`src/rtl/dmem_arb_pkg.sv`:
```
// Shared types and default widths for the data-memory arbiter.
package dmem_arb_pkg;

    localparam int unsigned DEF_ADDR_W = 11;
    localparam int unsigned DEF_DATA_W = 32;
    localparam int unsigned WAIT_W     = 4;
    localparam int unsigned CNT_W      = 16;

    typedef enum logic [1:0] {
        OWN_NONE = 2'd0,
        OWN_P0   = 2'd1,
        OWN_P1   = 2'd2
    } owner_t;

endpackage

```
`src/rtl/dmem_arbiter_if.sv`:
```
// Two request ports plus the RAM macro pins, as seen by the arbiter.
interface dmem_arbiter_if
    import dmem_arb_pkg::*;
#(
    parameter int unsigned ADDR_W = DEF_ADDR_W,
    parameter int unsigned DATA_W = DEF_DATA_W
);
    logic              p0_req;
    logic              p0_we;
    logic [ADDR_W-1:0] p0_addr;
    logic [DATA_W-1:0] p0_wdata;
    logic              p0_gnt;
    logic              p0_rvalid;
    logic [DATA_W-1:0] p0_rdata;

    logic              p1_req;
    logic              p1_we;
    logic [ADDR_W-1:0] p1_addr;
    logic [DATA_W-1:0] p1_wdata;
    logic              p1_gnt;
    logic              p1_rvalid;
    logic [DATA_W-1:0] p1_rdata;

    logic              ram_cen;
    logic              ram_wen;
    logic              ram_oen;
    logic [ADDR_W-1:0] ram_addr;
    logic [DATA_W-1:0] ram_d;
    logic [DATA_W-1:0] ram_q;

    modport slave (
        input  p0_req, p0_we, p0_addr, p0_wdata,
        input  p1_req, p1_we, p1_addr, p1_wdata,
        input  ram_q,
        output p0_gnt, p0_rvalid, p0_rdata,
        output p1_gnt, p1_rvalid, p1_rdata,
        output ram_cen, ram_wen, ram_oen, ram_addr, ram_d
    );

    // Requesting masters together with the RAM macro that returns ram_q.
    modport master (
        output p0_req, p0_we, p0_addr, p0_wdata,
        output p1_req, p1_we, p1_addr, p1_wdata,
        output ram_q,
        input  p0_gnt, p0_rvalid, p0_rdata,
        input  p1_gnt, p1_rvalid, p1_rdata,
        input  ram_cen, ram_wen, ram_oen, ram_addr, ram_d
    );

endinterface

```
`src/rtl/dmem_arb_wait_ctr.sv`:
```
// Counts consecutive denied port-1 cycles and flags when port 1 must override port 0.
module dmem_arb_wait_ctr
    import dmem_arb_pkg::*;
#(
    parameter int unsigned MAX_WAIT = 4
) (
    input  logic clk,
    input  logic rst,
    input  logic p1_req,
    input  logic p1_gnt,
    output logic override_c
);

    localparam logic [WAIT_W-1:0] WAIT_SAT = '1;
    localparam logic [WAIT_W-1:0] WAIT_LIM = WAIT_W'(MAX_WAIT);

    logic [WAIT_W-1:0] wait_cnt;

    always_ff @(posedge clk or posedge rst) begin
        if (rst) begin
            wait_cnt <= '0;
        end else if (p1_req && !p1_gnt) begin
            if (wait_cnt != WAIT_SAT) begin
                wait_cnt <= wait_cnt + WAIT_W'(1);
            end
        end else begin
            wait_cnt <= '0;
        end
    end

    assign override_c = (wait_cnt >= WAIT_LIM);

endmodule

```
`src/rtl/dmem_arbiter.sv`:
```
// Shares the single-ported data RAM between the execute stage (port 0, priority)
// and a secondary master (port 1, bounded wait), routing read data back to its issuer.
module dmem_arbiter
    import dmem_arb_pkg::*;
#(
    parameter int unsigned ADDR_W   = DEF_ADDR_W,
    parameter int unsigned DATA_W   = DEF_DATA_W,
    parameter int unsigned MAX_WAIT = 4
) (
    input  logic             clk,
    input  logic             rst,
    dmem_arbiter_if.slave    bus,
    output logic [CNT_W-1:0] conflict_cnt
);

    localparam logic [CNT_W-1:0] CNT_SAT = '1;

    logic   override_c;
    logic   gnt0_c;
    logic   gnt1_c;
    owner_t rd_owner;
    owner_t rd_owner_nxt;

    dmem_arb_wait_ctr #(
        .MAX_WAIT (MAX_WAIT)
    ) u_wait_ctr (
        .clk        (clk),
        .rst        (rst),
        .p1_req     (bus.p1_req),
        .p1_gnt     (gnt1_c),
        .override_c (override_c)
    );

    // Port 1 wins only when alone or once it has waited long enough.
    always_comb begin
        gnt0_c = 1'b0;
        gnt1_c = 1'b0;
        if (!rst) begin
            if (bus.p1_req && (!bus.p0_req || override_c)) begin
                gnt1_c = 1'b1;
            end else if (bus.p0_req) begin
                gnt0_c = 1'b1;
            end
        end
    end

    assign bus.p0_gnt = gnt0_c;
    assign bus.p1_gnt = gnt1_c;

    // RAM pin drive; idle cycles park the address/data on port 0.
    always_comb begin
        bus.ram_cen  = 1'b1;
        bus.ram_wen  = 1'b1;
        bus.ram_addr = bus.p0_addr;
        bus.ram_d    = bus.p0_wdata;
        if (gnt1_c) begin
            bus.ram_cen  = 1'b0;
            bus.ram_wen  = ~bus.p1_we;
            bus.ram_addr = bus.p1_addr;
            bus.ram_d    = bus.p1_wdata;
        end else if (gnt0_c) begin
            bus.ram_cen  = 1'b0;
            bus.ram_wen  = ~bus.p0_we;
        end
    end

    assign bus.ram_oen = 1'b0;

    // Remember which port issued the read so the next cycle's ram_q goes back to it.
    always_ff @(posedge clk or posedge rst) begin
        if (rst) begin
            rd_owner <= OWN_NONE;
        end else begin
            rd_owner <= rd_owner_nxt;
        end
    end

    always_comb begin
        rd_owner_nxt = OWN_NONE;
        if (gnt0_c && !bus.p0_we) begin
            rd_owner_nxt = OWN_P0;
        end else if (gnt1_c && !bus.p1_we) begin
            rd_owner_nxt = OWN_P1;
        end
    end

    assign bus.p0_rvalid = (rd_owner == OWN_P0);
    assign bus.p1_rvalid = (rd_owner == OWN_P1);
    assign bus.p0_rdata  = bus.ram_q;
    assign bus.p1_rdata  = bus.ram_q;

    always_ff @(posedge clk or posedge rst) begin
        if (rst) begin
            conflict_cnt <= '0;
        end else if (bus.p0_req && bus.p1_req && (conflict_cnt != CNT_SAT)) begin
            conflict_cnt <= conflict_cnt + CNT_W'(1);
        end
    end

endmodule

```
`src/flat_wrapper.sv`:
```
// flat-port wrapper written by rule: the top's interface ports become plain ports
module dmem_arbiter_flat import dmem_arb_pkg::*;
#(
    parameter int unsigned ADDR_W   = DEF_ADDR_W,
    parameter int unsigned DATA_W   = DEF_DATA_W,
    parameter int unsigned MAX_WAIT = 4
)
  (clk, rst, conflict_cnt, bus_p0_req, bus_p0_we, bus_p0_addr, bus_p0_wdata, bus_p1_req, bus_p1_we, bus_p1_addr, bus_p1_wdata, bus_ram_q, bus_p0_gnt, bus_p0_rvalid, bus_p0_rdata, bus_p1_gnt, bus_p1_rvalid, bus_p1_rdata, bus_ram_cen, bus_ram_wen, bus_ram_oen, bus_ram_addr, bus_ram_d);
  dmem_arbiter_if #(.ADDR_W(ADDR_W), .DATA_W(DATA_W)) bus_i ();
  input  logic clk;
  input  logic rst;
  output logic [CNT_W-1:0] conflict_cnt;
  input wire logic [$bits(bus_i.p0_req)-1:0] bus_p0_req;
  input wire logic [$bits(bus_i.p0_we)-1:0] bus_p0_we;
  input wire logic [$bits(bus_i.p0_addr)-1:0] bus_p0_addr;
  input wire logic [$bits(bus_i.p0_wdata)-1:0] bus_p0_wdata;
  input wire logic [$bits(bus_i.p1_req)-1:0] bus_p1_req;
  input wire logic [$bits(bus_i.p1_we)-1:0] bus_p1_we;
  input wire logic [$bits(bus_i.p1_addr)-1:0] bus_p1_addr;
  input wire logic [$bits(bus_i.p1_wdata)-1:0] bus_p1_wdata;
  input wire logic [$bits(bus_i.ram_q)-1:0] bus_ram_q;
  output wire logic [$bits(bus_i.p0_gnt)-1:0] bus_p0_gnt;
  output wire logic [$bits(bus_i.p0_rvalid)-1:0] bus_p0_rvalid;
  output wire logic [$bits(bus_i.p0_rdata)-1:0] bus_p0_rdata;
  output wire logic [$bits(bus_i.p1_gnt)-1:0] bus_p1_gnt;
  output wire logic [$bits(bus_i.p1_rvalid)-1:0] bus_p1_rvalid;
  output wire logic [$bits(bus_i.p1_rdata)-1:0] bus_p1_rdata;
  output wire logic [$bits(bus_i.ram_cen)-1:0] bus_ram_cen;
  output wire logic [$bits(bus_i.ram_wen)-1:0] bus_ram_wen;
  output wire logic [$bits(bus_i.ram_oen)-1:0] bus_ram_oen;
  output wire logic [$bits(bus_i.ram_addr)-1:0] bus_ram_addr;
  output wire logic [$bits(bus_i.ram_d)-1:0] bus_ram_d;
  assign bus_i.p0_req = bus_p0_req;
  assign bus_i.p0_we = bus_p0_we;
  assign bus_i.p0_addr = bus_p0_addr;
  assign bus_i.p0_wdata = bus_p0_wdata;
  assign bus_i.p1_req = bus_p1_req;
  assign bus_i.p1_we = bus_p1_we;
  assign bus_i.p1_addr = bus_p1_addr;
  assign bus_i.p1_wdata = bus_p1_wdata;
  assign bus_i.ram_q = bus_ram_q;
  assign bus_p0_gnt = bus_i.p0_gnt;
  assign bus_p0_rvalid = bus_i.p0_rvalid;
  assign bus_p0_rdata = bus_i.p0_rdata;
  assign bus_p1_gnt = bus_i.p1_gnt;
  assign bus_p1_rvalid = bus_i.p1_rvalid;
  assign bus_p1_rdata = bus_i.p1_rdata;
  assign bus_ram_cen = bus_i.ram_cen;
  assign bus_ram_wen = bus_i.ram_wen;
  assign bus_ram_oen = bus_i.ram_oen;
  assign bus_ram_addr = bus_i.ram_addr;
  assign bus_ram_d = bus_i.ram_d;
  dmem_arbiter #(.ADDR_W(ADDR_W), .DATA_W(DATA_W), .MAX_WAIT(MAX_WAIT)) u_core (.clk(clk), .rst(rst), .bus(bus_i), .conflict_cnt(conflict_cnt));
endmodule
```
`config.mk`:
```
export PLATFORM = asap7
export DESIGN_NAME = dmem_arbiter_flat
export DESIGN_NICKNAME = d
export VERILOG_FILES = /design/src/rtl/dmem_arb_pkg.sv /design/src/rtl/dmem_arbiter_if.sv /design/src/rtl/dmem_arb_wait_ctr.sv /design/src/rtl/dmem_arbiter.sv /design/src/flat_wrapper.sv
export SDC_FILE = /design/constraint.sdc
export NUM_CORES = 1
export LEC_CHECK = 0
export ABC_AREA = 1
export BUFFER_PORTS_ARGS = -buffer_cell BUFx2_ASAP7_75t_R
export CAP_MARGIN = 20
export CORE_MARGIN = 2
export CORE_UTILIZATION = 35
export CORNER = TC
export CTS_BUF_LIST = BUFx4_ASAP7_75t_R
export CTS_CLUSTER_DIAMETER = 25
export DETAILED_ROUTE_END_ITERATION = 8
export PLACE_DENSITY = 0.85
export SYNTH_ARGS = -nofsm -noshare
export SYNTH_HDL_FRONTEND = slang
export SYNTH_SLANG_ARGS = --single-unit
```
`constraint.sdc`:
```
# times in ps, capacitances in fF
create_clock -name clk -period 500 [get_ports clk]
set_clock_uncertainty 5 [all_clocks]
set_input_delay 75 -clock clk [delete_from_list [all_inputs] [get_ports clk]]
set_output_delay 75 -clock clk [all_outputs]
set_load 0.5 [all_outputs]
```
`asap7_excerpts/config.mk`:
```
# Some lines of asap7/config.mk
# The design's config.mk overrides what is set with ?=.
export DONT_USE_CELLS          = *x1p*_ASAP7* *xp*_ASAP7*
export DONT_USE_CELLS          += SDF* ICG*
export PLACE_DENSITY ?= 0.60
export MIN_ROUTING_LAYER       ?= M2
export MIN_CLK_ROUTING_LAYER   ?= M4
export MAX_ROUTING_LAYER       ?= M7
```
`asap7_excerpts/tech.lef`:
```
# Some lines of asap7/lef/asap7_tech_1x_201209.lef
LAYER M1
  TYPE ROUTING ;
  DIRECTION VERTICAL ;
  PITCH 0.036 ;
  WIDTH 0.018 ;
END M1
LAYER M2
  TYPE ROUTING ;
  DIRECTION HORIZONTAL ;
  WIDTH 0.018 ;
  PITCH 0.045 0.036 ;
END M2
LAYER M3
  TYPE ROUTING ;
  DIRECTION VERTICAL ;
  PITCH 0.036 ;
  WIDTH 0.018 ;
END M3
LAYER M4
  TYPE ROUTING ;
  DIRECTION HORIZONTAL ;
  PITCH 0.048 ;
  WIDTH 0.024 ;
END M4
LAYER M5
  TYPE ROUTING ;
  DIRECTION VERTICAL ;
  PITCH 0.048 ;
  WIDTH 0.024 ;
END M5
LAYER M6
  TYPE ROUTING ;
  DIRECTION HORIZONTAL ;
  PITCH 0.064 ;
  WIDTH 0.032 ;
END M6
LAYER M7
  TYPE ROUTING ;
  DIRECTION VERTICAL ;
  PITCH 0.064 ;
  WIDTH 0.032 ;
  TYPE ROUTING ;
  DIRECTION VERTICAL ;
END M7
# Some lines of asap7/lef/asap7sc7p5t_28_R_1x_220121a.lef
SITE asap7sc7p5t
  CLASS CORE ;
  SIZE 0.054 BY 0.270 ;
END asap7sc7p5t
```
`asap7_excerpts/setRC.tcl`:
```
# Some lines of asap7/setRC.tcl
# Resistance in kohm and capacitance in fF, per um of wire. Final timing uses extracted values instead.
set_layer_rc -layer M2 -resistance 4.62311E-02 -capacitance 1.84542E-01
set_layer_rc -layer M3 -resistance 3.63251E-02 -capacitance 1.53955E-01
set_layer_rc -layer M4 -resistance 2.03083E-02 -capacitance 1.89434E-01
set_layer_rc -layer M5 -resistance 1.93005E-02 -capacitance 1.71593E-01
set_layer_rc -layer M6 -resistance 1.18619E-02 -capacitance 1.76146E-01
set_layer_rc -layer M7 -resistance 1.25311E-02 -capacitance 1.47030E-01
set_wire_rc -signal -resistance 3.23151E-02 -capacitance 1.73323E-01
set_wire_rc -clock -resistance 5.13971E-02 -capacitance 1.44549E-01
```
`asap7_excerpts/cells.lib`:
```
/* Parts of the Liberty data used for synthesis and timing (excerpt, values as in the source).
   Cells: for some kinds of gate, the type with the most total area after synthesis (run 1). It also
   covers part of the worst setup path after synthesis (run 1). Delay tables are given for some arcs
   of that path, cut to the rows and columns near its slews and loads. Further tables are examples,
   with their first few index points only. Units and nominal conditions, the same in each file, are
   given once. Everything else is left out. */
/* asap7/lib/NLDM/asap7sc7p5t_AO_RVT_TT_nldm_211120.lib.gz */
library (asap7sc7p5t_AO_RVT_TT_nldm_211120) {
  delay_model : table_lookup;
  capacitive_load_unit (1,ff);
  leakage_power_unit : "1pW";
  time_unit : "1ps";
  voltage_unit : "1V";
  nom_temperature : 25;
  nom_voltage : 0.7;
  operating_conditions (PVT_0P7V_25C) {
    process : 1;
    temperature : 25;
    voltage : 0.7;
  }
  lu_table_template (delay_template_7x7_x1) {
    variable_1 : input_net_transition;
    variable_2 : total_output_net_capacitance;
  }
  cell (AO21x1_ASAP7_75t_R) {
    area : 0.08748;
    leakage_power () {
      value : 121.333;
    }
    pin (Y) {
      direction : output;
      function : "(A1 * A2) + (B)";
    }
    pin (A1) {
      direction : input;
      capacitance : 0.556025;
      rise_capacitance : 0.556025;
      fall_capacitance : 0.547479;
    }
    pin (A2) {
      direction : input;
      capacitance : 0.57002;
      rise_capacitance : 0.57002;
      fall_capacitance : 0.56961;
    }
    pin (B) {
      direction : input;
      capacitance : 0.570737;
      rise_capacitance : 0.56451;
      fall_capacitance : 0.570737;
    }
  }
  cell (AO21x2_ASAP7_75t_R) {
    area : 0.10206;
    pin (Y) {
      direction : output;
      function : "(A1 * A2) + (B)";
      timing () {
        related_pin : "A1";
        timing_sense : positive_unate;
        timing_type : combinational;
        cell_fall (delay_template_7x7_x1) {
          index_1 ("5, 10");
          index_2 ("2.88, 5.76");
          values ( \
            "27.7812, 33.5188", \
            "29.1681, 34.9186" \
          );
        }
      }
    }
    pin (A1) {
      direction : input;
      capacitance : 0.556339;
      rise_capacitance : 0.556339;
      fall_capacitance : 0.548766;
    }
    pin (A2) {
      direction : input;
      capacitance : 0.5718;
      rise_capacitance : 0.5718;
      fall_capacitance : 0.571398;
    }
    pin (B) {
      direction : input;
      capacitance : 0.572446;
      rise_capacitance : 0.565206;
      fall_capacitance : 0.572446;
    }
  }
}
/* asap7/lib/NLDM/asap7sc7p5t_INVBUF_RVT_TT_nldm_220122.lib.gz */
library (asap7sc7p5t_INVBUF_RVT_TT_nldm_211120) {
  lu_table_template (delay_template_7x7_x1) {
    variable_1 : input_net_transition;
    variable_2 : total_output_net_capacitance;
  }
  power_lut_template (power_template_7x7_x1) {
    variable_1 : input_transition_time;
    variable_2 : total_output_net_capacitance;
  }
  cell (BUFx2_ASAP7_75t_R) {
    area : 0.0729;
    leakage_power () {
      value : 136.426;
    }
    pin (Y) {
      direction : output;
      function : "A";
      timing () {
        related_pin : "A";
        timing_sense : positive_unate;
        timing_type : combinational;
        cell_fall (delay_template_7x7_x1) {
          index_1 ("20, 40");
          index_2 ("2.88, 5.76");
          values ( \
            "26.8191, 32.0155", \
            "33.4216, 38.7057" \
          );
        }
      }
      internal_power () {
        related_pin : "A";
        rise_power (power_template_7x7_x1) {
          index_1 ("5, 10, 20");
          index_2 ("1.44, 2.88, 5.76");
          values ( \
            "0.173793, 0.182104, 0.189609", \
            "0.170148, 0.177769, 0.186268", \
            "0.162561, 0.167426, 0.172883" \
          );
        }
      }
    }
    pin (A) {
      direction : input;
      capacitance : 0.534279;
      rise_capacitance : 0.534279;
      fall_capacitance : 0.53423;
    }
  }
  cell (INVx2_ASAP7_75t_R) {
    area : 0.05832;
    pin (Y) {
      direction : output;
      function : "!A";
      timing () {
        related_pin : "A";
        timing_sense : negative_unate;
        timing_type : combinational;
        cell_fall (delay_template_7x7_x1) {
          index_1 ("20, 40");
          index_2 ("1.44, 2.88, 5.76");
          values ( \
            "9.59509, 12.9774, 18.1067", \
            "12.5998, 17.2747, 24.2315" \
          );
        }
      }
    }
    pin (A) {
      direction : input;
      capacitance : 1.19281;
      rise_capacitance : 1.19281;
      fall_capacitance : 1.19161;
    }
  }
}
/* asap7/lib/NLDM/asap7sc7p5t_SEQ_RVT_TT_nldm_220123.lib */
library (asap7sc7p5t_SEQ_RVT_TT_nldm_220123) {
  power_lut_template (passive_power_template_7x1) {
    variable_1 : input_transition_time;
  }
  cell (DFFASRHQNx1_ASAP7_75t_R) {
    area : 0.37908;
    leakage_power () {
      value : 288.555;
    }
    pin (QN) {
      direction : output;
      function : "IQN";
    }
    pin (CLK) {
      direction : input;
      capacitance : 0.462899;
      rise_capacitance : 0.462899;
      fall_capacitance : 0.461096;
      internal_power () {
        when : "(!D * !RESETN * !SETN * !QN)";
        rise_power (passive_power_template_7x1) {
          index_1 ("5, 10");
          values ( \
            "0.267014, 0.264108" \
          );
        }
      }
    }
    pin (D) {
      direction : input;
      capacitance : 0.561679;
      rise_capacitance : 0.561679;
      fall_capacitance : 0.558755;
    }
    pin (RESETN) {
      direction : input;
      capacitance : 0.73979;
      rise_capacitance : 0.73979;
      fall_capacitance : 0.737324;
    }
    pin (SETN) {
      direction : input;
      capacitance : 1.07945;
      rise_capacitance : 1.07724;
      fall_capacitance : 1.07945;
    }
    ff (IQN,IQNN) {
      clear : "!SETN";
      clocked_on : "CLK";
      next_state : "!D";
      preset : "!RESETN";
    }
  }
}
/* asap7/lib/NLDM/asap7sc7p5t_SIMPLE_RVT_TT_nldm_211120.lib.gz */
library (asap7sc7p5t_SIMPLE_RVT_TT_nldm_211120) {
  lu_table_template (delay_template_7x7_x1) {
    variable_1 : input_net_transition;
    variable_2 : total_output_net_capacitance;
  }
  cell (AND2x2_ASAP7_75t_R) {
    area : 0.08748;
    leakage_power () {
      value : 149.786;
    }
    pin (Y) {
      direction : output;
      function : "(A * B)";
    }
    pin (A) {
      direction : input;
      capacitance : 0.483326;
      rise_capacitance : 0.483326;
      fall_capacitance : 0.470103;
    }
    pin (B) {
      direction : input;
      capacitance : 0.526322;
      rise_capacitance : 0.526025;
      fall_capacitance : 0.526322;
    }
  }
  cell (NOR2x2_ASAP7_75t_R) {
    area : 0.1458;
    pin (Y) {
      direction : output;
      function : "(!A * !B)";
      timing () {
        related_pin : "B";
        timing_sense : negative_unate;
        timing_type : combinational;
        cell_rise (delay_template_7x7_x1) {
          index_1 ("10, 20");
          index_2 ("2.88, 5.76, 11.52");
          values ( \
            "12.8734, 18.6496, 29.9308", \
            "16.01, 21.7877, 33.1574" \
          );
        }
      }
    }
    pin (A) {
      direction : input;
      capacitance : 1.93079;
      rise_capacitance : 1.86264;
      fall_capacitance : 1.93079;
    }
    pin (B) {
      direction : input;
      capacitance : 2.05083;
      rise_capacitance : 2.05083;
      fall_capacitance : 2.04352;
    }
  }
  cell (XOR2x2_ASAP7_75t_R) {
    area : 0.16038;
    leakage_power () {
      value : 239.295;
    }
    pin (Y) {
      direction : output;
      function : "(A * !B) + (!A * B)";
    }
    pin (A) {
      direction : input;
      capacitance : 0.920837;
      rise_capacitance : 0.839147;
      fall_capacitance : 0.920837;
    }
    pin (B) {
      direction : input;
      capacitance : 0.972031;
      rise_capacitance : 0.972031;
      fall_capacitance : 0.964337;
    }
  }
}
```
# After elaboration in Yosys (flattened, before gate mapping)
# Index checks and enable logic that the tools add are counted.
[totals] input_bits=124 reg_bits=22
[op_classes] n_mux=15 add_sub_neg=2 order_cmp=1 n_reduce_logical=11 bitwise=2 n_eq_ne=5
[ops] operator="$mux W32" n=1
[ops] operator="$add A16 B1 Y16 const B" n=1
[ops] operator="$ne A16 B16 Y1 const B" n=1
[ops] operator="$mux W11" n=1
[ops] operator="$mux W1" n=9
[ops] operator="$mux W4" n=2
[ops] operator="$logic_and A1 B1 Y1" n=6
[ops] operator="$add A4 B1 Y4 const B" n=1
[ops] operator="$ge A4 B3 Y1 const B" n=1
[ops] operator="$logic_not A1 Y1" n=4
[ops] operator="$mux W2" n=2
[ops] operator="$ne A4 B4 Y1 const B" n=1
[ops] operator="$eq A2 B1 Y1 const B" n=1
[ops] operator="$eq A2 B2 Y1 const B" n=1
[ops] operator="$ne A2 B1 Y1 const B" n=1
[ops] operator="$not A1 Y1" n=2
[ops] operator="$logic_or A1 B1 Y1" n=1

# Depth between registers and ports, before layout
# Gate-level depths: netlist (run 1).
[depth] word_depth=8 mapped_depth=7

# Modules after synthesis
# A second synthesis (run 1) with hierarchy kept.
[hier_totals] cells_unflattened=328 area_unflattened_um2=35.721
[by_module_without_submodules] module="dmem_arbiter" area_per_inst_um2=32.178 instances=1 cells_per_inst=307 seq_area_each_um2=6.823
[by_module_without_submodules] module="dmem_arb_wait_ctr" area_per_inst_um2=3.543 instances=1 cells_per_inst=21 seq_area_each_um2=1.516

# Least setup slack after synthesis (run 1)
# No wires, ideal clock.
[synth_path] path_type="input port to output port" start="in bus_p0_req" end="out bus_ram_wen" required_ps=420.0 arrival_ps=221.4 path_stages=6 path_buffers=1 setup_slack_ps=198.6 cell_sequence="AND2x2 AO21x2 NOR2x2 INVx2 BUFx2 AO21x1"
[synth_between] elab_chain_cells=7 elab_cells_between_ends=10
[synth_lines] item="start: declaration" line="flat_wrapper.sv:13" text="input wire logic [$bits(bus_i.p0_req)-1:0] bus_p0_req;"
[synth_lines] item="$logic_not A1 Y1" line="dmem_arbiter.sv:39" text="if (bus.p1_req && (!bus.p0_req || override_c)) begin"
[synth_lines] item="$logic_or A1 B1 Y1" line="dmem_arbiter.sv:39"
[synth_lines] item="$logic_and A1 B1 Y1" line="dmem_arbiter.sv:39"
[synth_lines] item="$mux W1" line="dmem_arbiter.sv:39"
[synth_lines] item="$mux W1" line="dmem_arbiter.sv:38" text="if (!rst) begin"
[synth_lines] item="$mux W1" line="dmem_arbiter.sv:61" text="end else if (gnt0_c) begin"
[synth_lines] item="$mux W1 (*)" line="dmem_arbiter.sv:56" text="if (gnt1_c) begin"
[synth_lines] item="end: declaration" line="flat_wrapper.sv:29" text="output wire logic [$bits(bus_i.ram_wen)-1:0] bus_ram_wen;"
# Mark *: on every way between the ends. The rest lies on a longest branch, timed or not.

# Final worst setup path (run 1)
[layout_path] start="reg u_core.u_wait_ctr.wait_cnt[2]" end="out bus_ram_wen"
[layout_between] elab_chain_cells=7 elab_cells_between_ends=9
[layout_lines] item="start: declaration" line="dmem_arb_wait_ctr.sv:17" text="logic [WAIT_W-1:0] wait_cnt;"
[layout_lines] item="start signal: assignment" line="dmem_arb_wait_ctr.sv:24" text="wait_cnt <= wait_cnt + WAIT_W'(1);"
[layout_lines] item="$ge A4 B3 Y1 (*)" line="dmem_arb_wait_ctr.sv:31" text="assign override_c = (wait_cnt >= WAIT_LIM);"
[layout_lines] item="$logic_or A1 B1 Y1 (*)" line="dmem_arbiter.sv:39"
[layout_lines] item="$logic_and A1 B1 Y1 (*)" line="dmem_arbiter.sv:39"
[layout_lines] item="$mux W1" line="dmem_arbiter.sv:39"
[layout_lines] item="$mux W1" line="dmem_arbiter.sv:38"
[layout_lines] item="$mux W1" line="dmem_arbiter.sv:61"
[layout_lines] item="$mux W1 (*)" line="dmem_arbiter.sv:56"
# Marked as above.

# Use of the excerpt's cells after synthesis (run 1)
[synth_cells_by_type] cell_type="DFFASRHQNx1" n=22 area_um2=8.340
[synth_cells_by_type] cell_type="BUFx2" n=72 area_um2=5.249
[synth_cells_by_type] cell_type="AND2x2" n=51 area_um2=4.461
[synth_cells_by_type] cell_type="AO21x1" n=48 area_um2=4.199
[synth_cells_by_type] cell_type="XOR2x2" n=14 area_um2=2.245
[synth_cells_by_type] cell_type="NOR2x2" n=5 area_um2=0.729
[synth_cells_by_type] cell_type="INVx2" n=7 area_um2=0.408
[synth_cells_by_type] cell_type="AO21x2" n=1 area_um2=0.102
[synth_cells_by_type] cell_type="other types (18)" n=93 area_um2=8.690
[synth_cells_by_type] cell_type="total" n=313 area_um2=34.423

# Worst setup path after synthesis (run 1), arc by arc
# No wires, ideal clock.
[synth_path_start] path_type="input port to output port" port_arrival_ps=75.0
[synth_path_arcs] cell_type="AND2x2" arc="B to Y" edge_in_out="fall to fall" input_slew_ps=0.0 load_cap_fF=0.55 cell_delay_ps=15.4
[synth_path_arcs] cell_type="AO21x2" arc="A1 to Y" edge_in_out="fall to fall" input_slew_ps=7.4 load_cap_fF=3.71 cell_delay_ps=30.1
[synth_path_arcs] cell_type="NOR2x2" arc="B to Y" edge_in_out="fall to rise" input_slew_ps=18.8 load_cap_fF=6.06 cell_delay_ps=22.0
[synth_path_arcs] cell_type="INVx2" arc="A to Y" edge_in_out="rise to fall" input_slew_ps=31.9 load_cap_fF=5.43 cell_delay_ps=21.0
[synth_path_arcs] cell_type="BUFx2" arc="A to Y" edge_in_out="fall to fall" input_slew_ps=24.5 load_cap_fF=5.67 cell_delay_ps=33.4
[synth_path_arcs] cell_type="AO21x1" arc="A1 to Y" edge_in_out="fall to fall" input_slew_ps=23.6 load_cap_fF=0.50 cell_delay_ps=24.5
[synth_capture] arrival_ps=221.4 required_ps=420.0 setup_slack_ps=198.6

==> results.cfg, run 1 <==
[sta]
finalSetupViolCount = 0
fin_crit_ps = 416.4
max_slew.worst_pin.slew_ps = 191.6
period_share = 0.8327
fmax_mhz = 2402
rsz0062_at_grt = false
final.setup.tns_ps = 0
drv_slew = 0
finalHoldViolations = 0
slew_headroom = 0.4011

[clock_network]
cts_setup_buffers = 0
clock_path_buffers = 2
post_cts_resized = 0
hold_buffers = 0
htree_levels = 1
cts_tree = built
numCtsBuffers = 3
cts.sinks = 22
cts-root-buf = BUFx4
path_clk_slew_ps = 25
clock_latency_ps = 54

[final_layout]
syn2layout_area_growth_pct = 27.62
num_antenna_cells = 0
layout_common_cells = BUFx2 (156), AND2x2 (51), AO21x1 (48), DFFASRHQNx1 (22), TIEHIx1 (22)
fin_nets = 547
fin_cells = 494
drive_gt1_frac = 0.5900
design_area_um2 = 43.93
layout_commonest_cell = BUFx2

[placement]
placedCellCount = 490
place_area_um2 = 43.57
portBuffers = 156
gp_congestion = 0.5270
hpwl_um = 971.9

[floorplan]
die_y_um = 13.92
die_w_um = 13.92
row_count = 36
start_util = 0.3603
die-area_um2 = 193.7
core-area_um2 = 95.53
ios = 254

[logic_synthesis]
synthCells = 313
syn_avg_cell_area_um2 = 0.1100
synth-seq-area-share = 0.2423
yosys_warnings = 1
netlist_area_um2 = 34.42
ys_ff_latch = 22
yosysUniqueCellTypes = 26

[grt]
grt_pass1_wl_um = 1608
grt_max_degree = 46
grt_pass1_vias = 2871
grt_overflow_total = 0
grt_usage = 0.06421

[critical_path]
cp_cell_sequence = AND2x2 -> AO21x2 -> NOR2x2 -> INVx2 -> NOR2x1 -> AO21x1 -> BUFx2
cp.arrival_ps = 336
crit_fanout = 45
crit_slowest_cell = INVx2
criticalPathCategory = flop to output port
start_kind = flop
crit_required_ps = 420
critPathCaptureType = output port
slowest_delay_ps = 64

[job]
drv_cap = 0

[power_and_ir_drop]
cellPowerDensity_mw_per_mm2 = 5049
power_leakage_nw = 35.59
power.total_uw = 221.8
ir_drop_uv = 1494

[outcome]
outcome = completed

[detailed_routing]
num_vias = 2953
wirelength_um = 1096
drtIter0Drc = 46
viasPerCell = 5.978
drtAntennaViolNets = 0
wire_per_inst_um = 2.219
drt_first_pass_iters = 3
drcViolationCount = 0

[worst_hold_path]
worstHoldPathType = input pin to flop
## cells by family after synthesis
logic type                count (synthesis)  share of synthesized area
AOI/OAI and AO/OA                        64                     0.1741
buffers and inverters                   104                     0.2016
other                                     2                   0.002541
and+or+nand+nor                         107                     0.3143
DFF                                      22                     0.2423
xor gates and xnor gates                 14                    0.06523
## flip-flops by register name (all words and copies together), names as in the netlist
register and cells:
u_core.conflict_cnt 16, u_core.u_wait_ctr.wait_cnt 4, u_core.rd_owner 2
## final timing paths
kind | endpoint | startpoint | slack, ps | cells past startpoint
worst max-delay path | bus_ram_wen | u_core.u_wait_ctr.wait_cnt[2]$_DFFE_PP0P_ | 84 | 7
worst min-delay path | u_core.rd_owner[1]$_DFF_PP0_ | bus_p1_we | 27 | 2
worst max register to register | u_core.conflict_cnt[3]$_DFFE_PP0P_ | u_core.conflict_cnt[9]$_DFFE_PP0P_ | 218 | 6
worst min register to register | u_core.conflict_cnt[15]$_DFFE_PP0P_ | u_core.conflict_cnt[15]$_DFFE_PP0P_ | 54 | 1
max in group asynchronous | u_core.conflict_cnt[10]$_DFFE_PP0P_ | rst | 384 | 2
min in group asynchronous | u_core.u_wait_ctr.wait_cnt[3]$_DFFE_PP0P_ | rst | 66 | 2
## power by group
part,switching (mW),internal (mW),total [mW]
registers,0.0191,0.0589,0.0780
logic,0.0554,0.0606,0.116
clock network,0.0163,0.0115,0.0277
total,0.0908,0.131,0.222
## worst max-delay path, delay by kind of cell (launching register included)
family	cells	cell delay (ps)
buffers and inverters	2	84
AND/OR/NAND/NOR	3	69
AO/OA/AOI/OAI	2	55
flip-flops	1	62
## through the flow
stage	setup slack (ps)	utilization	hold WS (ps)
final	83.63	0.4599	27.00
after global placement	119.4	0.4560	53.60
after floorplan	198.6	-	51.89
after detailed placement	112.1	0.4560	54.43
after CTS	88.02	0.4599	25.94
after global routing	64.41	0.4599	25.94
## final cells by class
| type | count | area, um^2 |
|---|---|---|
| Clock inverter | 1 | 0.05832 |
| Fill cell | 467 | 51.60 |
| Timing Repair Buffer | 157 | 11.46 |
| Inverter | 31 | 1.604 |
| Multi-Input combinational cell | 185 | 19.06 |
| Tie cell | 23 | 1.006 |
| Tap cell | 72 | 2.100 |
| Clock buffer | 3 | 0.3062 |
| Sequential cell | 22 | 8.340 |
## cell usage after synthesis
master | number | area share
AND2x2 | 51 | 0.13
AND3x1 | 5 | 0.013
AND4x1 | 1 | 0.0030
AO21x1 | 48 | 0.12
AO21x2 | 1 | 0.0030
AOI21x1 | 5 | 0.017
BUFx2 | 72 | 0.15
BUFx3 | 1 | 0.0025
DFFASRHQNx1 | 22 | 0.24
INVx1 | 20 | 0.025
INVx2 | 7 | 0.012
INVx3 | 2 | 0.0042
INVx4 | 2 | 0.0051
NAND2x1 | 16 | 0.041
NAND2x2 | 1 | 0.0042
NAND3x1 | 7 | 0.033
NOR2x1 | 14 | 0.036
NOR2x2 | 5 | 0.021
NOR3x1 | 5 | 0.023
NOR3x2 | 1 | 0.0085
OA21x2 | 4 | 0.012
OAI21x1 | 6 | 0.020
OR4x1 | 1 | 0.0030
TIEHIx1 | 1 | 0.0013
TIELOx1 | 1 | 0.0013
XOR2x2 | 14 | 0.065
## layer usage
metal	routed length, um	part of all wire	global-route usage
M5	187	0.17	0.05489
M3	426	0.39	0.1136
M7	0	0	0
M6	10	0.0091	0.006262
M2	311	0.28	0.1098
M4	160	0.15	0.03879
Note: power is estimated with default switching activity, not from simulation.
==> run 2, diff against run 1 <==
- ABC_AREA: 1 -> 0
- PLACE_DENSITY: 0.85 -> 0.91
- clock period: 500 -> 378 ps (I/O delays scaled with it)
==> run 2 against run 1 <==
  * Critical path depth down 1
  * Via count fell by 1.9%
  * Synthesized area is 11% lower
  * Die area fell by 7.6%
  * First-iteration DRC count rose by 46%
  * Total power up 30%
  * Global-route usage rose by 0.12 points
  * Sequential cell count did not move
  * Wire length decreased by 6.3%
  * Setup slack worse by 74 ps
  * Count of clock-buffer cells in the layout is the same
  * Critical path type unchanged
  * Critical endpoint unchanged
  * Largest power group unchanged
==> results.cfg, run 2 <==
[outcome]
outcome = completed

[grt]
grt_pass1_vias = 2757
grt_pass1_wl_um = 1476
grt_max_degree = 49
grt_usage = 0.06544
grt_overflow_total = 0

[sta]
max_slew.worst_pin.slew_ps = 77.13
slew_headroom = 0.7590
finalHoldViolations = 0
final.setup.tns_ps = 0
rsz0062_at_grt = false
fin_crit_ps = 368.0
timing.hold.ws_ps = 9.713
period_share = 0.9737
finalSetupViolCount = 0
drv_slew = 0
fmax_mhz = 2717

[final_layout]
reg.largest.list = u_core.conflict_cnt x16, u_core.u_wait_ctr.wait_cnt x4, u_core.rd_owner x2
regMostFlops = u_core.conflict_cnt
layout_commonest_cell = BUFx2
layout_common_cells = BUFx2 (156), AND2x2 (47), AO21x1 (45), INVx1 (26)
fin_cells = 462
fin_util = 0.4733
syn2layout_area_growth_pct = 31.06
drive_gt1_frac = 0.5812
num_antenna_cells = 0
fin_nets = 519
largest_reg_flops = 16

[logic_synthesis]
yosys.area_share.xor_xnor = 0.05303
async_reset_ff_frac = 1.000
synth_ff_type = DFFASRHQNx1
synth-seq-area-share = 0.2708
synth_comb_area_leader = simple AND/OR/NAND/NOR gates
synth_fa_ha_area_frac = 0
yosysMostFrequentCell = BUFx2
syn_avg_cell_area_um2 = 0.1080
netlist_area_um2 = 30.79
yosys.area_share.simple = 0.2675
synth_top_area_frac = 0.2708
yosys-top-cells-count = BUFx2 (77), AND2x2 (47), AO21x1 (45)
yosysUniqueCellTypes = 30
synthCells = 285
yosys_warnings = 1
synth_top_area_cell = DFFASRHQNx1
ys_top_cells_by_area = DFFASRHQNx1 (27%), BUFx2 (18%), AND2x2 (13%), AO21x1 (13%), XNOR2x2 (4.2%)
synth_compound_area_frac = 0.1771
ys_ff_latch = 22

[floorplan]
row_count = 34
die_w_um = 13.38
die-area_um2 = 179.0
die_y_um = 13.38
start_util = 0.3611
ios = 254
core-area_um2 = 85.26

[clock_network]
clock_latency_ps = 53
path_clk_slew_ps = 25
cts-root-buf = BUFx4
cts_tree = built
clock_path_buffers = 2
numCtsBuffers = 3
cts.sinks = 22
htree_levels = 1

[power_and_ir_drop]
p_sw_frac = 0.3552
p_seq_frac = 0.402
power_leakage_nw = 32.58
switchingPower_uw = 102.3
p_clk_frac = 0.130
ir_drop_uv = 2327
combPwrFrac = 0.468
p_int_uw = 185.8
power.total_uw = 288.1
cellPowerDensity_mw_per_mm2 = 7139

[worst_hold_path]
worstHoldPathType = input pin to flop
whs_path_depth = 2
hold-path-endpoint = u_core.rd_owner[1]$_DFF_PP0_
hold_start = bus_p1_we

[detailed_routing]
drtIter0Drc = 67
drtAntennaViolNets = 0
num_vias = 2898
viasPerCell = 6.273
m3WireLength_um = 422
drt_first_pass_iters = 4
wl_m4_um = 149
wirelength_um = 1027
wirelength_m2_um = 245
drcViolationCount = 0
top_layer = M6
wire_per_inst_um = 2.223

[critical_path]
cp.arrival_ps = 306
r2r_end = u_core.conflict_cnt[11]$_DFFE_PP0P_
r2r_cells = 4
r2r_slack_ps = 75
criticalPathCategory = flop to output port
rr_startpoint = u_core.conflict_cnt[1]$_DFFE_PP0P_
critPathCaptureType = output port
crit_required_ps = 316
crit_fanout = 48
slowest_delay_ps = 76
crit_slowest_cell = DFFASRHQNx1
start_kind = flop
cp_cell_sequence = AND3x1 -> OR3x1 -> BUFx5 -> AND4x1 -> AOI21x1 -> BUFx2

[placement]
hpwl_um = 907.4
placedCellCount = 455
portBuffers = 156
gp_congestion = 0.5709

[job]
drv_cap = 0
## run 2: timing repair
item | 4_1_cts | 5_1_grt
setup buffers | 0 | 3
gates resized for setup | 3 | 1
endpoints found under the setup margin | 2 | 42
hold buffers | 0 | 0
## run 2: metal layers
metal / up-vias / global-route usage
M5: 10 / 0.06912
M3: 323 / 0.1178
M2: 1302 / 0.09345
M6: 0 / 0.002734
M7: - / 0
M1: 1050 / -
M4: 213 / 0.04676
## run 2: stage by stage
step / setup slack, ps / area (um^2)
after floorplan: 84.03 / 31.71
after global placement: 46.71 / 39.63
after detailed placement: 43.91 / 39.63
after CTS: 2.477 / 40.04
after global routing: 1.862 / 40.36
final: 9.951 / 40.36
## run 2: final cells by class
cell class / instances / area [um^2]
well taps: 68 / 1.983
clock inverters: 1 / 0.07290
inverters: 27 / 1.196
clock buffers: 3 / 0.3062
flip-flops and latches: 22 / 8.340
multi-input cells: 155 / 15.32
tie cells: 23 / 1.006
fillers: 438 / 44.91
repair buffers: 163 / 12.13
## run 2: power by group through the flow
stage | logic, mW | clock network (mW) | registers [mW]
after global placement | 0.136 | 0 | 0.116
after CTS | 0.137 | 0.0378 | 0.116
after global routing | 0.144 | 0.0395 | 0.118
final | 0.135 | 0.0375 | 0.116
after floorplan | 0.0896 | 0 | 0.113
after detailed placement | 0.137 | 0 | 0.117
## run 2: worst max-delay path, delay by kind of cell (launching register included)
| kind | cells | cell delay, ps |
|---|---|---|
| flip-flops | 1 | 76 |
| AND/OR/NAND/NOR | 3 | 95 |
| AO/OA/AOI/OAI | 1 | 10 |
| buffers and inverters | 2 | 68 |
## run 2: worst max path at each step
stage               slack, ps                                      start  cells after the start         endpoint
floorplan                  84                                 bus_p1_req                      7  bus_ram_addr[4]
global placement           47                                 bus_p0_req                      7      bus_ram_wen
detailed placement         44                                 bus_p0_req                      7      bus_ram_wen
CTS                         2  u_core.u_wait_ctr.wait_cnt[3]$_DFFE_PP0P_                      6      bus_ram_wen
global route                2  u_core.u_wait_ctr.wait_cnt[3]$_DFFE_PP0P_                      5  bus_ram_addr[9]
finish                     10  u_core.u_wait_ctr.wait_cnt[3]$_DFFE_PP0P_                      6      bus_ram_wen
## run 2: kinds of logic (layout without fill, tap and decap cells)
logic type,after synthesis,in the layout
AOI/OAI and AO/OA,56,56
xor gates and xnor gates,10,10
buffers and inverters,106,194
DFF,22,22
other,2,23
and+or+nand+nor,89,89
==> run 3, diff against run 2 <==
- SYNTH_HIERARCHICAL: default -> 1
- SYNTH_MINIMUM_KEEP_SIZE: default -> 0
==> run 3 against run 2 <==
  * Wire length down 2.6%
  * Largest cell class unchanged
  * Highest routed layer unchanged
  * Synthesized cell count increased by 0.70%
  * Clock power about the same
  * Core utilization is 0.19 points lower
  * Sequential cell count unchanged
  * Critical path type unchanged
  * First-iteration DRC count down 67%
  * Total power decreased by 14%
  * Worst hold slack got worse by 6.2 ps
==> results.cfg, run 3 <==
[final_layout]
fin_util = 0.4714
num_antenna_cells = 0
drive_gt1_frac = 0.5863
syn2layout_area_growth_pct = 30.48
layout_commonest_cell = BUFx2
seq_area_um2 = 8.340
design_area_um2 = 40.20
layout_common_cells = BUFx2 (156), AND2x2 (48), AO21x1 (45), INVx1 (27)
fin_nets = 519
nFillCells = 441
reg.largest.list = u_core/conflict_cnt x16, u_core/u_wait_ctr/wait_cnt x4, u_core/rd_owner x2
regMostFlops = u_core/conflict_cnt
largest_reg_flops = 16
multi_input_area_um2 = 15.18

[logic_synthesis]
synth_top_area_frac = 0.2707
netlist_area_um2 = 30.81
synth_ff_type = DFFASRHQNx1
synthCells = 287
ys_ff_latch = 22
syn_avg_cell_area_um2 = 0.1073
ys_top_cells_by_area = DFFASRHQNx1 (27%), BUFx2 (17%), AND2x2 (14%), AO21x1 (13%), INVx1 (4.0%)
yosysUniqueCellTypes = 27
async_reset_ff_frac = 1.000
yosysMostFrequentCell = BUFx2
yosys-top-cells-count = BUFx2 (73), AND2x2 (49), AO21x1 (45)
synth-seq-area-share = 0.2707
yosys_warnings = 34
synth_top_area_cell = DFFASRHQNx1

[placement]
hpwl_um = 890.2
place_area_um2 = 39.51
portBuffers = 156
gp_congestion = 0.5456

[worst_hold_path]
worstHoldPathType = input pin to async pin

[power_and_ir_drop]
combPwrFrac = 0.448
cellPowerDensity_mw_per_mm2 = 6140
p_clk_frac = 0.152
p_sw_frac = 0.3418
power_leakage_nw = 32.42
switchingPower_uw = 84.36
p_int_uw = 162.4
p_seq_frac = 0.400
ir_drop_uv = 1787
power.total_uw = 246.8

[grt]
grt_usage = 0.06298
grt_max_degree = 47
grt_overflow_total = 0
grt_pass1_wl_um = 1461
grt_pass1_vias = 2621

[sta]
finalHoldViolations = 0
finalSetupViolCount = 0
slew_headroom = 0.7641
final.setup.tns_ps = 0
timing.hold.ws_ps = 3.481
period_share = 0.9779
fin_crit_ps = 369.6
fmax_mhz = 2705
drv_slew = 0
rsz0062_at_grt = false
max_slew.worst_pin.slew_ps = 75.50

[detailed_routing]
viasPerCell = 6.011
drtAntennaViolNets = 0
wire_per_inst_um = 2.165
drcViolationCount = 0
wirelength_um = 1000
drtIter0Drc = 22
num_vias = 2777
drt_first_pass_iters = 2

[floorplan]
row_count = 34
core-area_um2 = 85.26
ios = 254
start_util = 0.3613
die-area_um2 = 179.1
die_w_um = 13.38
die_y_um = 13.38

[clock_network]
path_clk_slew_ps = 24
numCtsBuffers = 3
clock_path_buffers = 2
hold_buffers = 0
cts.sinks = 22
cts_tree = built
htree_levels = 1
clock_latency_ps = 53
cts-root-buf = BUFx4

[critical_path]
critPathCaptureType = output port
crit_fanout = 46
criticalPathCategory = flop to output port
start_kind = flop
crit_required_ps = 316
cp.arrival_ps = 308

[outcome]
outcome = completed

[job]
drv_cap = 0
## run 3: changes by cell type after synthesis, sizes merged, moves of 2 or more
| cell | previous run | this run |
|---|---|---|
| AND2 | 47 | 49 |
| OAI21 | 1 | 3 |
| OA21 | 1 | 4 |
| AOI211 | 2 | 0 |
| AND4 | 5 | 1 |
| AOI21 | 4 | 2 |
## run 3: kinds of logic (layout without fill, tap and decap cells)
family          Yosys count  count (layout)  synth area share
other cells               3              23          0.004259
compound gates           56              56            0.1713
simple gates             90              90            0.2712
flops                    22              22            0.2707
buf+inv                 107             194            0.2343
xor+xnor                  9               9           0.04827
## run 3: final timing paths
| path | start | endpoint | slack [ps] | cells after the start |
|---|---|---|---|---|
| setup / recovery | u_core/u_wait_ctr/wait_cnt[3]$_DFFE_PP0P_ | bus_ram_d[6] | 8 | 8 |
| hold / removal | rst | u_core/u_wait_ctr/wait_cnt[1]$_DFFE_PP0P_ | 3 | 2 |
| setup reg to reg | u_core/conflict_cnt[7]$_DFFE_PP0P_ | u_core/conflict_cnt[15]$_DFFE_PP0P_ | 86 | 4 |
| hold reg to reg | u_core/conflict_cnt[15]$_DFFE_PP0P_ | u_core/conflict_cnt[15]$_DFFE_PP0P_ | 57 | 1 |
| max in group asynchronous | rst | u_core/conflict_cnt[0]$_DFFE_PP0P_ | 305 | 3 |
| min in group clk | bus_p1_we | u_core/rd_owner[1]$_DFF_PP0_ | 9 | 2 |
## run 3: routing by layer
metal | up-vias | routed length (um) | GRT usage
M6 | 0 | 12 | 0.008886
M7 | - | 0 | 0
M5 | 37 | 110 | 0.03433
M3 | 234 | 384 | 0.1101
M4 | 136 | 147 | 0.03463
M2 | 1329 | 345 | 0.1275
M1 | 1041 | - | -
## run 3: power by group through the flow
stage	logic (mW)	registers (mW)	clock network (mW)
final	0.111	0.0986	0.0376
after CTS	0.112	0.0984	0.0385
after global routing	0.118	0.100	0.0401
after floorplan	0.0733	0.0962	0
after detailed placement	0.112	0.100	0
after global placement	0.110	0.0995	0
## run 3: per-stage QoR
step,setup WS (ps),instances
2_1_floorplan,68.65,307
3_3_place_gp,70.54,456
3_5_place_dp,66.13,456
4_1_cts,4.714,460
5_1_grt,0.05934,462
6_report,8.368,462
## run 3: what timing repair did
action,in CTS,in global routing
gates resized for setup,0,4
endpoints found under the setup margin,0,35
setup buffers,0,2
## run 3: worst max-delay path, cell delays in order, from the launching register on
cell and delay (ps):
DFFASRHQNx1 70, NAND2x1 13, INVx1 13, AO211x2 34
INVx2 9, BUFx10 28, AND2x2 33, AO21x1 22
BUFx2 20
## run 3: layout make-up
cell class	count	area share
Clock buffer	3	0.007617
Clock inverter	1	0.001814
Inverter	28	0.03083
Multi-Input combinational cell	155	0.3776
Sequential cell	22	0.2075
Tap cell	68	0.04933
Tie cell	23	0.02503
Timing Repair Buffer	162	0.3003
